<file path="src/rtl/fifo_pack_8to16_if.sv">
// Byte-write / word-read handshake bundle for fifo_pack_8to16.
// master = producer/consumer side, slave = the FIFO itself.
interface fifo_pack_8to16_if #(
  parameter int unsigned ADDR_WIDTH = 3
);
  logic                  wr;
  logic [7:0]            w_data;
  logic                  rd;
  logic [15:0]           r_data;
  logic                  full;
  logic                  empty;
  logic [ADDR_WIDTH+1:0] count;

  modport master (
    output wr, w_data, rd,
    input  r_data, full, empty, count
  );

  modport slave (
    input  wr, w_data, rd,
    output r_data, full, empty, count
  );
endinterface

</file>
<file path="src/rtl/fifo_pack_8to16.sv">
// Byte-in / word-out first-word-fall-through FIFO. Bytes are packed low lane first
// into 16-bit words; a lone trailing byte stays hidden until its partner arrives.
module fifo_pack_8to16 #(
  parameter int unsigned ADDR_WIDTH = 3
) (
  input  logic             clk,
  input  logic             reset,
  input  logic             flush,
  fifo_pack_8to16_if.slave bus
);
  localparam int unsigned Depth = 2 ** ADDR_WIDTH;
  localparam logic [ADDR_WIDTH+1:0] FullCount = {1'b1, {(ADDR_WIDTH + 1){1'b0}}};

  logic [15:0]           mem_q [Depth];
  logic [ADDR_WIDTH+1:0] wr_ptr_q, wr_ptr_d;
  logic [ADDR_WIDTH:0]   rd_ptr_q, rd_ptr_d;
  logic [ADDR_WIDTH+1:0] count;
  logic [ADDR_WIDTH-1:0] wr_idx;
  logic                  full, empty, wr_acc, rd_acc, we_lo, we_hi;

  always_comb begin
    // Flags come only from the pointer registers, never from this cycle's wr/rd.
    count    = wr_ptr_q - {rd_ptr_q, 1'b0};
    full     = (count == FullCount);
    empty    = (count[ADDR_WIDTH+1:1] == '0);
    wr_acc   = bus.wr & ~full;
    rd_acc   = bus.rd & ~empty;
    wr_idx   = wr_ptr_q[ADDR_WIDTH:1];
    wr_ptr_d = wr_ptr_q;
    rd_ptr_d = rd_ptr_q;
    we_lo    = 1'b0;
    we_hi    = 1'b0;
    if (flush) begin
      wr_ptr_d = '0;
      rd_ptr_d = '0;
    end else begin
      if (wr_acc) begin
        wr_ptr_d = wr_ptr_q + (ADDR_WIDTH + 2)'(1);
        we_lo    = ~wr_ptr_q[0];
        we_hi    = wr_ptr_q[0];
      end
      if (rd_acc) begin
        rd_ptr_d = rd_ptr_q + (ADDR_WIDTH + 1)'(1);
      end
    end
  end

  always_ff @(posedge clk) begin
    if (!reset) begin
      wr_ptr_q <= '0;
      rd_ptr_q <= '0;
    end else begin
      wr_ptr_q <= wr_ptr_d;
      rd_ptr_q <= rd_ptr_d;
    end
  end

  // Storage is deliberately left uncleared; gating by reset keeps ignored writes inert.
  always_ff @(posedge clk) begin
    if (reset && we_lo) mem_q[wr_idx][7:0]  <= bus.w_data;
    if (reset && we_hi) mem_q[wr_idx][15:8] <= bus.w_data;
  end

  assign bus.r_data = mem_q[rd_ptr_q[ADDR_WIDTH-1:0]];
  assign bus.full   = full;
  assign bus.empty  = empty;
  assign bus.count  = count;
endmodule

</file>
<file path="src/flat_wrapper.sv">
// flat-port wrapper written by rule: the top's interface ports become plain ports
module fifo_pack_8to16_flat 
#(
  parameter int unsigned ADDR_WIDTH = 3
)
  (clk, reset, flush, bus_wr, bus_w_data, bus_rd, bus_r_data, bus_full, bus_empty, bus_count);
  fifo_pack_8to16_if #(.ADDR_WIDTH(ADDR_WIDTH)) bus_i ();
  input  logic clk;
  input  logic reset;
  input  logic flush;
  input wire logic [$bits(bus_i.wr)-1:0] bus_wr;
  input wire logic [$bits(bus_i.w_data)-1:0] bus_w_data;
  input wire logic [$bits(bus_i.rd)-1:0] bus_rd;
  output wire logic [$bits(bus_i.r_data)-1:0] bus_r_data;
  output wire logic [$bits(bus_i.full)-1:0] bus_full;
  output wire logic [$bits(bus_i.empty)-1:0] bus_empty;
  output wire logic [$bits(bus_i.count)-1:0] bus_count;
  assign bus_i.wr = bus_wr;
  assign bus_i.w_data = bus_w_data;
  assign bus_i.rd = bus_rd;
  assign bus_r_data = bus_i.r_data;
  assign bus_full = bus_i.full;
  assign bus_empty = bus_i.empty;
  assign bus_count = bus_i.count;
  fifo_pack_8to16 #(.ADDR_WIDTH(ADDR_WIDTH)) u_core (.clk(clk), .reset(reset), .flush(flush), .bus(bus_i));
endmodule
</file>
<file path="config.mk">
export PLATFORM = ihp-sg13g2
export DESIGN_NAME = fifo_pack_8to16_flat
export DESIGN_NICKNAME = d
export VERILOG_FILES = /design/src/rtl/fifo_pack_8to16_if.sv /design/src/rtl/fifo_pack_8to16.sv /design/src/flat_wrapper.sv
export SDC_FILE = /design/constraint.sdc
export NUM_CORES = 1
export LEC_CHECK = 0
export ABC_AREA = 1
export BUFFER_PORTS_ARGS = -buffer_cell sg13g2_buf_2
export CORE_MARGIN = 25
export CORE_UTILIZATION = 39
export DETAILED_ROUTE_END_ITERATION = 7
export PLACE_DENSITY_LB_ADDON = 0.12
export SLEW_MARGIN = 20
export SYNTH_ARGS = -nofsm -noshare
export SYNTH_HDL_FRONTEND = slang
export SYNTH_SLANG_ARGS = --single-unit
export TNS_END_PERCENT = 10
</file>
<file path="constraint.sdc">
create_clock -name clk -period 1.6 [get_ports clk]
set_clock_uncertainty 0.1 [all_clocks]
set_input_delay 0.24 -clock clk [delete_from_list [all_inputs] [get_ports clk]]
set_output_delay 0.24 -clock clk [all_outputs]
set_load 0.01 [all_outputs]
</file>
==> results by group, run 1 <==
Floorplan
  • Tap Count: 0
  • Core box area: 0.0358 mm2
  • Die W: 240 um
  • FP Rows: 50
  • Ports: 36
  • Die footprint: 0.0578 mm2
  • Vert. Die Dim: 240 um
  • Initial Util: 0.395

STA
  • Fin crit period: roughly 1700 ps
  • Worst rel slew slack: 0.884
  • Final WS setup: -86.2 ps
  • Pins over their fanout limit: 1
  • Final Hold Violating Endpoints: 0
  • Fin crit share: 1.05
  • Slew @ Worst Pin: 292 ps
  • Final Setup Violations: 12
  • RSZ-0062 raised after global routing: yes
  • Slew Limit Fails: 0
  • Peak Freq: 593 MHz

Worst setup path
  • Top cell family by delay on the critical path: simple AND/OR/NAND/NOR gates
  • CP Class: reg2out
  • Critical Path AT: 1350 ps
  • Critical path required time: between 1000 and 1500 ps
  • Crit-path slowest cell: dfrbpq_2
  • Internal reg-to-reg setup slack: roughly 90 ps
  • CP Cell Sequence: inv_8 > nand2_2 > nor2b_2 > nand2b_1 > nor3_2 > nand2_2 > buf_8 > buf_16 > inv_8 > buf_8
  • CP max FO: 5
  • WP buf/inv: 5
  • CP peak stage delay: roughly 210 ps
  • Crit path launch type: flip-flop
  • Crit end category: primary output

Clock tree
  • CTS Sinks: between 100 and 150
  • Clk buf depth: 3
  • TritonCTS Buffers: 49
  • CTS tree: done
  • Clock Latency Late Sink: about 370 ps
  • Clock-pin slew on the worst setup and hold paths: roughly 30 ps
  • H-tree depth: 5
  • Root buf cell: buf_8

Run
  • Max_cap viols: 0

Cells and area
  • Layout cell share with drive strength beyond 1: 0.277
  • Area taken by multi-input logic gates: 0.00569 mm2
  • Commonest cells after routing, fill and taps aside: o21ai_1 (161), nand2_2 (140), tiehi (140), dfrbpq_1 (132), buf_1 (83)
  • Most common cell after layout, fill and taps aside: o21ai_1
  • Count of non-filler cells in the finished layout: 1161
  • Reg area: a little under 0.007 mm2
  • Fillcell total: 2135
  • Final nets: 1164
  • Diodes inserted: 0
  • Area growth syn-to-layout: 24.5%

Global route
  • Initial antenna violation count: 0
  • First-pass GRT wire length: 43000 um
  • Number of global-route vias before repair: 6494
  • Total track usage: 0.0652
  • GRT Residual Overflow: 0
  • Largest net degree at the start of global routing: 17

Place
  • DP HPWL: 21100 um
  • Gpl congestion: around 0.47
  • Port bufs: 35
  • Inst Count DP: 1081

Synthesis
  • Sequential share of the synthesized area: 0.485
  • Syn Area/Cell: 16.6 um2
  • Cell variety after synth: 28
  • Area of the mapped netlist: around 0.014 mm2
  • Yosys reg bits: 140
  • Syn Inst Count: 851
  • Synth warn: 1
  • Post-synth top flop: dfrbpq_1

Routing
  • Highest routed layer: Metal4
  • Wl on Metal2: 14700 um
  • Initial drt markers: 269
  • DR WL/cell: 24.0 um
  • Wire length on Metal3: roughly 13000 um
  • DR vias/cell: around 5.4
  • Via count: 6307
  • Routed Antenna Nets: 0
  • Routed wire length: 27900 um
  • Drt drc: 0
  • Pre-antenna DRT Iters: 4
  • Metal4 wire len: 515 um

Outcome
  • Status: complete, but fails checks
  • Failing checks: fanout limit, setup timing

Pwr
  • Leak: 1.25 uW
  • Power per cell area: 546 mW/mm2
  • Worst VDD drop: between 10000 and 15000 uV
  • Final Power: 9620 uW

Hold path
  • Hold Path Class: in2reg
-- logic make-up after synthesis --
family,share of synthesized area
other cells,0.000513
compound gates,0.128
simple gates,0.241
flops,0.485
xor+xnor,0.00923
buf+inv,0.116
mux,0.0205
-- worst register-to-register path, stage delays in order (launching register included) --
cell and delay, ps:
dfrbpq_2 230, inv_8 30, nand2_2 40, a21oi_2 70, nor2b_2 70, nor2b_2 40
xnor2_1 110, nand2_2 70, buf_1 120, buf_8 100, buf_2 100, buf_4 120
nand4_1 120, nand2_2 60
-- cell type report --
cell class	instances	share of cell area
timing repair buffer	187	0.120
sequential	140	0.390
clock inverter	12	0.00371
clock buffer	49	0.0854
inverter	52	0.0195
tie	140	0.0577
multi-input combinational	581	0.323
-- synthesized netlist by cell type, types with 2 or more instances --
cell type / instances / area (um2)
dfrbpq_1: 140 / 6860
buf_8: 43 / 1010
nor2_1: 45 / 327
mux2_1: 16 / 290
nand2_2: 140 / 1520
o21ai_1: 161 / 1460
nor3_1: 12 / 109
nand2_1: 73 / 530
nand3_1: 14 / 127
nor2b_2: 2 / 25.4
inv_1: 49 / 267
xor2_1: 3 / 43.5
nor2b_1: 3 / 27.2
buf_1: 19 / 138
buf_2: 13 / 118
a21oi_1: 37 / 336
inv_8: 2 / 36.3
nand4_1: 64 / 697
xnor2_1: 6 / 87.1
-- power breakdown --
group          total, uW  switching (uW)  internal, uW
clock               4290            1300          2980
combinational        433             248           185
sequential          4900            38.1          4860
total               9620            1590          8030
-- per-layer routing --
| metal | GRT usage | up-vias |
|---|---|---|
| Metal4 | 0.000600 | 0 |
| Metal3 | 0.109 | 70 |
| Metal1 | - | 3431 |
| Metal5 | 0 | - |
| Metal2 | 0.156 | 2806 |
-- flip-flops by register name, indices dropped and copies added, names as in the netlist, named ones only --
signal           flops
u_core.rd_ptr_q      4
u_core.mem_q       128
u_core.wr_ptr_q      5
-- stage by stage --
step / instance area (um2) / utilization / setup TNS, ps / setup slack, ps / hold WS [ps]
detailed placement: 15300 / 0.428 / 0 / 11.7 / 179
floorplan: 15200 / - / 0 / 207 / 168
global placement: 15300 / 0.428 / 0 / 25.6 / 178
CTS: 17400 / 0.485 / -1170 / -109 / 4.83
finish: 17600 / 0.491 / -443 / -86.2 / 22.3
global route: 17600 / 0.491 / -3000 / -202 / 4.56
-- repair_timing --
item | in CTS | in global routing
hold buffers | 4 | 0
pin swaps | 12 | 6
endpoints found under the setup margin | 19 | 79
hold endpoints to repair | 5 | 0
setup buffers | 11 | 6
gates resized for setup | 62 | 30
-- path summary, 6_finish.rpt --
kind / startpoint / endpoint / cells after the start
max: u_core.wr_ptr_q[2] / bus_full / 10
min: bus_w_data[0] / u_core.mem_q[1][0] / 3
min reg2reg: u_core.mem_q[3][8] / u_core.mem_q[3][8] / 2
max reg2reg: u_core.wr_ptr_q[1] / u_core.mem_q[2][1] / 13
(Power assumes the default switching activity.)
==> run 2, diff against run 1 <==
--- a/config.mk
+++ b/config.mk
@@ -5,7 +5,6 @@
 export SDC_FILE = /design/constraint.sdc
 export NUM_CORES = 1
 export LEC_CHECK = 0
-export ABC_AREA = 1
 export BUFFER_PORTS_ARGS = -buffer_cell sg13g2_buf_2
 export CORE_MARGIN = 25
 export CORE_UTILIZATION = 39
==> constraint.sdc (replaced) <==
create_clock -name clk -period 1.6 [get_ports clk]
set_clock_uncertainty 0.1 [all_clocks]
set_input_delay 0.32 -clock clk [delete_from_list [all_inputs] [get_ports clk]]
set_output_delay 0.32 -clock clk [all_outputs]
set_load 0.01 [all_outputs]
==> run 2 against run 1 <==
- the flow still finishes with violations (fanout limit, setup timing)
- register-to-register slack better by 60 ps
- count of clock-buffer cells in the layout unchanged
- non-clock buffer count is 90 lower
- die area decreased by 11%
- sequential power about the same
- utilization grew 1.1 points
- setup slack improved by 48 ps
- fmax up 2.9%
- synthesized area fell by 14%
- power decreased by 0.31%
==> results by group, run 2 <==
STA
  • Peak Freq: 610 MHz (+2.9%)
  • Pins over their fanout limit: 1 (unchanged)
  • Worst rel slew slack: 0.893 (+0.00880)
  • Final WS setup: -38.5 ps (+47.7 ps)
  • RSZ-0062 raised after global routing: yes
  • Fin crit share: 1.02 (-0.0298)
  • Slew @ Worst Pin: 269 ps (-22.1 ps)
  • Hold_ws: 81.8 ps (+59.5 ps)
  • Fin crit period: 1640 ps (-47.7 ps)
  • Slew Limit Fails: 0 (unchanged)
  • Final Setup Violations: 13 (+1)
  • Final Hold Violating Endpoints: 0 (unchanged)

Clock tree
  • Clk buf depth: 3 (unchanged)
  • CTS tree: done
  • Clock Latency Late Sink: 370 ps (about the same)
  • CTS Sinks: 140 (unchanged)
  • Clock-pin slew on the worst setup and hold paths: 30 ps (about the same)
  • Root buf cell: buf_8
  • TritonCTS Buffers: 49 (unchanged)
  • H-tree depth: 5 (unchanged)
  • CTS Hold Bufs: 0 (-4)

Floorplan
  • Initial Util: 0.398 (+0.00271)
  • Vert. Die Dim: 226 um (-5.8%)
  • Core box area: 0.0305 mm2 (-15%)
  • Ports: 36 (unchanged)
  • Die footprint: 0.0513 mm2 (-11%)
  • Tap Count: 0 (unchanged)
  • FP Rows: 46 (-8.0%)
  • Die W: 226 um (-5.8%)

Global route
  • First-pass GRT wire length: 32300 um (-25%)
  • Initial antenna violation count: 0 (unchanged)
  • Number of global-route vias before repair: 4489 (-31%)
  • GRT Residual Overflow: 0 (unchanged)
  • Total track usage: 0.0566 (-0.00861)
  • Largest net degree at the start of global routing: 17 (unchanged)

Routing
  • Via count: 3987 (-37%)
  • Routed Antenna Nets: 0 (unchanged)
  • Initial drt markers: 152 (-43%)
  • DR WL/cell: 30.2 um (+26%)
  • Drt drc: 0 (unchanged)
  • DR vias/cell: 5.66 (+4.3%)
  • Wl on Metal2: 11300 um (-23%)
  • Wire length on Metal3: 9700 um (-23%)
  • Metal4 wire len: 209 um (-59%)
  • Pre-antenna DRT Iters: 4 (unchanged)
  • Routed wire length: 21200 um (-24%)

Cells and area
  • Commonest cells after routing, fill and taps aside: mux2_1 (143), tiehi (140), dfrbpq_1 (134), buf_8 (42), buf_2 (42)
  • Largest register FFs: 128 (unchanged)
  • Area growth syn-to-layout: 26.3%
  • Final nets: 707 (-39%)
  • Largest registers: u_core.mem_q: 128 flops, u_core.wr_ptr_q: 5 flops, u_core.rd_ptr_q: 4 flops
  • Final core occ: 0.502 (+0.0108)
  • Top reg by flops: u_core.mem_q
  • Count of non-filler cells in the finished layout: 704 (-39%)
  • Layout cell share with drive strength beyond 1: 0.176 (-0.101)
  • Diodes inserted: 0 (unchanged)
  • Most common cell after layout, fill and taps aside: mux2_1

Synthesis
  • Syn Area/Cell: 26.3 um2 (+58%)
  • Sequential share of the synthesized area: 0.565 (+0.0800)
  • Synth top area cells: dfrbpq_1 (56%), mux2_1 (22%), mux4_1 (10%), buf_1 (1.6%), buf_4 (1.3%)
  • Area of the mapped netlist: 0.0121 mm2 (-14%)
  • Post-synth top flop: dfrbpq_1
  • Top cell type by total area after synthesis: dfrbpq_1
  • Yosys reg bits: 140 (unchanged)
  • Syn Inst Count: 461 (-46%)
  • Synth warn: 1 (unchanged)
  • Top cell type's share of synthesized area: 0.565 (+0.0800)
  • Cell with the most instances after synthesis: mux2_1
  • Cell variety after synth: 29 (+3.6%)
  • Most frequent cells after synthesis: mux2_1 (144), dfrbpq_1 (140), mux4_1 (32), buf_1 (27), nor2_1 (17)

Worst setup path
  • End of the critical path: bus_r_data[3]
  • Top cell family by delay on the critical path: multiplexers
  • R2R Path End: u_core.mem_q[1][3]
  • CP max FO: 8 (+3)
  • CP peak stage delay: 230 ps (+20 ps)
  • CP Cell Sequence: buf_16 > buf_4 > mux4_1 > mux2_1 > buf_2
  • WP depth: 5 (-5)
  • Worst r2r src: u_core.wr_ptr_q[4]
  • WP buf/inv: 3 (-2)
  • Crit end category: primary output
  • Crit path launch type: flip-flop
  • Critical path required time: 1180 ps (-80 ps)
  • Internal reg-to-reg setup slack: 150 ps (+60 ps)
  • Worst r2r path cells: 6 (-7)
  • Crit-path slowest cell: mux4_1
  • CP Class: reg2out
  • Critical Path AT: 1220 ps (-130 ps)

Outcome
  • Status: complete, but fails checks
  • Failing checks: fanout limit, setup timing

Pwr
  • P_int: 8100 uW (+0.86%)
  • Switch share: 0.155 (-0.00978)
  • Worst VDD drop: 6580 uV (-55%)
  • Leak: 1.06 uW (-15%)
  • Psw: 1490 uW (-6.2%)
  • Share of power burned in combinational logic: 0.042 (-0.003)
  • Register share of total power: 0.514 (+0.004)
  • Power per cell area: 625 mW/mm2 (+14%)
  • Clk pwr share: 0.444 (about the same)

Place
  • Dpl ws: 134 ps (+123 ps)
  • Port bufs: 35 (unchanged)
  • Inst Count DP: 635 (-41%)
  • Gpl congestion: 0.489 (+3.2%)
  • DP HPWL: 14700 um (-30%)

Hold path
  • Hold path depth: 2 (-1)
  • Hold Path Class: in2reg

Run
  • Max_cap viols: 0 (unchanged)
==> run 2: layout make-up <==
cell class,instances,area [um2]
tie cells,140,1020
multi-input cells,262,4740
flip-flops and latches,140,6870
inverters,4,21.8
clock buffers,49,1500
fillers,1670,15200
repair buffers,97,1120
clock inverters,12,65.3
==> run 2: worst reg2reg max path, delay by kind of cell (launching register included) <==
family / cells / stage delay, ps
AND/OR/NAND/NOR: 2 / 320
XOR/XNOR: 1 / 160
flip-flops: 1 / 210
multiplexers: 1 / 210
buffers and inverters: 2 / 330
==> run 2: per-stage QoR <==
| step | TNS, ps | total power [uW] | area, um2 |
|---|---|---|---|
| 6_report | -292 | 9590 | 15300 |
| 5_1_grt | -1630 | 9860 | 15300 |
| 4_1_cts | -1340 | 9640 | 15300 |
| 3_5_place_dp | 0 | 5380 | 13500 |
| 3_3_place_gp | 0 | 5370 | 13500 |
| 2_1_floorplan | 0 | 5230 | 13200 |
==> run 2: power groups by stage <==
| stage | registers [uW] | clock network (uW) | logic [uW] |
|---|---|---|---|
| after floorplan | 4950 | 0 | 280 |
| after global placement | 4970 | 0 | 400 |
| after detailed placement | 4970 | 0 | 404 |
| after CTS | 4930 | 4300 | 409 |
| after global routing | 4940 | 4480 | 448 |
| final | 4930 | 4260 | 402 |
==> run 2: logic make-up (layout without fill, tap and decap cells) <==
family / Yosys count / after routing / synth area share
mux: 176 / 176 / 0.316
flops: 140 / 140 / 0.565
simple gates: 60 / 60 / 0.0477
buf+inv: 58 / 162 / 0.0454
compound gates: 13 / 13 / 0.0105
xor+xnor: 13 / 13 / 0.0155
other cells: 1 / 140 / 0.000598
==> run 2: per-layer routing <==
metal | part of all wire | vias to the layer above | global-route usage
Metal5 | 0 | - | 0
Metal4 | 0.0098 | 0 | 0.000427
Metal3 | 0.46 | 26 | 0.0944
Metal2 | 0.53 | 1813 | 0.136
Metal1 | - | 2148 | -
==> run 2: worst min path at each step <==
stage / start / end / slack (ps)
finish: bus_w_data[1] / u_core.mem_q[4][1] / 80
global route: bus_w_data[1] / u_core.mem_q[5][1] / 40
CTS: bus_w_data[1] / u_core.mem_q[4][1] / 60
detailed placement: u_core.mem_q[0][7] / u_core.mem_q[0][7] / 210
global placement: u_core.mem_q[4][9] / u_core.mem_q[4][9] / 210
floorplan: u_core.mem_q[4][10] / u_core.mem_q[4][10] / 200
==> run 2: repair_timing <==
action,in CTS,in global routing
setup buffers,3,5
setup endpoints to repair,20,30
pin swaps,4,2
resized for setup,20,6
cloned,0,0
==> run 3, diff against run 2 <==
--- a/config.mk
+++ b/config.mk
@@ -6,10 +6,13 @@
 export NUM_CORES = 1
 export LEC_CHECK = 0
 export BUFFER_PORTS_ARGS = -buffer_cell sg13g2_buf_2
+export CELL_PAD_IN_SITES_DETAIL_PLACEMENT = 0
+export CELL_PAD_IN_SITES_GLOBAL_PLACEMENT = 1
 export CORE_MARGIN = 25
 export CORE_UTILIZATION = 39
 export DETAILED_ROUTE_END_ITERATION = 7
 export PLACE_DENSITY_LB_ADDON = 0.12
+export REMOVE_ABC_BUFFERS = 1
 export SLEW_MARGIN = 20
 export SYNTH_ARGS = -nofsm -noshare
 export SYNTH_HDL_FRONTEND = slang
==> run 3 against run 2 <==
- first-iteration DRC count is 9.2% higher
- die area stayed put
- sequential cell count stayed put
- sequential share of layout area is 0.28 points lower
- the flow still finishes with violations (fanout limit, setup timing)
- via count is 0.38% lower
- sequential power hardly changed
- final area is 0.63% higher
- utilization is 0.31 points higher
- setup slack worse by 4.4 ps
- clock power hardly changed
==> results by group, run 3 (synthesis results as in run 2) <==
Cells and area
  • Count of non-filler cells in the finished layout: 709 (+0.71%)
  • Reg area: 0.00687 mm2 (unchanged)
  • Layout cell share with drive strength beyond 1: 0.172 (-0.00406)
  • Area growth syn-to-layout: 27.1%
  • Area taken by multi-input logic gates: 0.00474 mm2 (unchanged)
  • Final nets: 712 (+0.71%)
  • Top reg by flops: u_core.mem_q
  • Fillcell total: 1643 (-1.6%)
  • Largest registers: u_core.mem_q: 128 flops, u_core.wr_ptr_q: 5 flops, u_core.rd_ptr_q: 4 flops
  • Commonest cells after routing, fill and taps aside: mux2_1 (144), tiehi (140), dfrbpq_1 (134), buf_8 (45)
  • Largest register FFs: 128 (unchanged)
  • Final core occ: 0.505 (+0.00315)
  • Diodes inserted: 0 (unchanged)
  • Most common cell after layout, fill and taps aside: mux2_1

Routing
  • Drt drc: 0 (unchanged)
  • Via count: 3972 (-0.38%)
  • Routed Antenna Nets: 0 (unchanged)
  • Pre-antenna DRT Iters: 4 (unchanged)
  • Initial drt markers: 166 (+9.2%)
  • Routed wire length: 21200 um (about the same)
  • DR WL/cell: 30.0 um (-0.73%)
  • DR vias/cell: 5.60 (-1.1%)

Place
  • DP HPWL: 14700 um (-0.27%)
  • Gpl congestion: 0.485 (-1.0%)
  • Inst Count DP: 632 (-0.47%)
  • Port bufs: 35 (unchanged)

STA
  • Final WS setup: -42.9 ps (-4.36 ps)
  • RSZ-0062 raised after global routing: yes
  • Pins over their fanout limit: 1 (unchanged)
  • Peak Freq: 609 MHz (-0.27%)
  • Setup TNS after final layout: -268 ps (+24.8 ps)
  • Worst rel slew slack: 0.906 (+0.0139)
  • Fin crit period: 1640 ps (+4.36 ps)
  • Slew @ Worst Pin: 235 ps (-34.9 ps)
  • Final Setup Violations: 10 (-3)
  • Final Hold Violating Endpoints: 0 (unchanged)
  • Hold_ws: 66.0 ps (-15.8 ps)
  • Slew Limit Fails: 0 (unchanged)
  • Fin crit share: 1.03 (+0.00273)

Clock tree
  • Clock-pin slew on the worst setup and hold paths: 20 ps (about the same)
  • H-tree depth: 5 (unchanged)
  • TritonCTS Buffers: 49 (unchanged)
  • Clock Latency Late Sink: 370 ps (about the same)
  • Root buf cell: buf_8
  • CTS Sinks: 140 (unchanged)
  • CTS tree: done
  • Clk buf depth: 3 (unchanged)

Worst setup path
  • R2R Path End: u_core.mem_q[5][7]
  • CP max FO: 6 (-2)
  • CP peak stage delay: 240 ps (about the same)
  • Worst r2r path cells: 7 (+1)
  • WP buf/inv: 3 (unchanged)
  • Top cell family by delay on the critical path: multiplexers
  • Critical path required time: 1180 ps (about the same)
  • Crit path launch type: flip-flop
  • Crit end category: primary output
  • Worst r2r src: u_core.rd_ptr_q[3]
  • Critical Path AT: 1220 ps (about the same)
  • Internal reg-to-reg setup slack: 100 ps (-50 ps)
  • Crit-path slowest cell: mux4_1
  • CP Class: reg2out
  • CP Cell Sequence: buf_16 > buf_4 > mux4_1 > mux2_1 > buf_2

Pwr
  • Leak: 1.06 uW (+0.25%)
  • Power per cell area: 622 mW/mm2 (-0.58%)
  • Final Power: 9590 uW (about the same)
  • Worst VDD drop: 20100 uV (+210%)

Outcome
  • Failing checks: fanout limit, setup timing
  • Status: complete, but fails checks

Hold path
  • Hold path endpoint: u_core.mem_q[3][7]
  • Hold Startpoint: bus_w_data[7]
  • Hold Path Class: in2reg
  • Hold path depth: 2 (unchanged)

Global route
  • GRT Residual Overflow: 0 (unchanged)
  • First-pass GRT wire length: 32500 um (+0.40%)
  • Number of global-route vias before repair: 4467 (-0.49%)
  • Largest net degree at the start of global routing: 17 (unchanged)
  • Total track usage: 0.0569 (+0.000226)
  • Initial antenna violation count: 0 (unchanged)

Floorplan
  • Initial Util: 0.398 (unchanged)
  • Die footprint: 0.0513 mm2 (unchanged)
  • FP Rows: 46 (unchanged)
  • Die W: 226 um (unchanged)
  • Core box area: 0.0305 mm2 (unchanged)
  • Vert. Die Dim: 226 um (unchanged)
  • Ports: 36 (unchanged)
  • Tap Count: 0 (unchanged)

Run
  • Max_cap viols: 0 (unchanged)
[run 3: changes by cell type in the layout (fill, tap and decap cells not counted)]
| cell | change |
|---|---|
| buf_8 | +3 |
| buf_1 | +7 |
| or4_2 | +1 |
| mux2_2 | -1 |
| buf_2 | -3 |
| mux2_1 | +1 |
| or4_1 | -1 |
| buf_16 | +1 |
| buf_4 | -3 |
[run 3: cell type report]
class                      instances  area share
sequential                       140       0.445
multi-input combinational        262       0.307
clock buffer                      49      0.0974
timing repair buffer             102      0.0789
tie                              140      0.0658
clock inverter                    12     0.00423
inverter                           4     0.00141
[run 3: routing by layer]
layer | global-route usage | vias to the layer above | wire length, um
Metal3 | 0.0970 | 23 | 9910
Metal2 | 0.134 | 1789 | 11000
Metal4 | 0 | 0 | 308
Metal5 | 0 | - | 0
Metal1 | - | 2160 | -
[run 3: what timing repair did]
action / 4_1_cts / 5_1_grt
resized for setup: 8 / 9
hold endpoints to repair: 0 / 0
hold buffers: 0 / 0
pin swaps: 2 / 7
setup buffers: 4 / 12
setup endpoints to repair: 20 / 65
[run 3: worst max-delay path by stage]
| stage | depth (start not counted) | end | from | slack (ps) |
|---|---|---|---|---|
| 5_1_grt | 5 | bus_r_data[8] | flip-flop | -130 |
| 2_1_floorplan | 2 | bus_r_data[0] | flip-flop | -430 |
| 4_1_cts | 5 | bus_r_data[15] | flip-flop | -80 |
| 6_report | 5 | bus_r_data[12] | flip-flop | -40 |
| 3_5_place_dp | 4 | u_core.mem_q[4][7] | u_core.wr_ptr_q[1] | 90 |
| 3_3_place_gp | 4 | u_core.mem_q[4][7] | u_core.wr_ptr_q[1] | 100 |
[run 3: through the flow]
stage               cell area [um2]  setup WS [ps]
floorplan                     12600           -426
global placement              13600            102
detailed placement            13600           88.1
CTS                           15300          -79.9
global route                  15400           -127
finish                        15400          -42.9
[run 3: where the power goes]
part	total [uW]	switching, uW	internal [uW]
registers	4930	39.2	4890
logic	408	178	230
clock network	4250	1270	2980
[run 3: worst reg2reg max path, stage by stage, from the launching register on]
cell and delay [ps]:
dfrbpq_1 210, xnor2_1 160, or4_1 250, buf_1 90
buf_1 110, nand4_1 60, buf_2 190, mux2_1 200
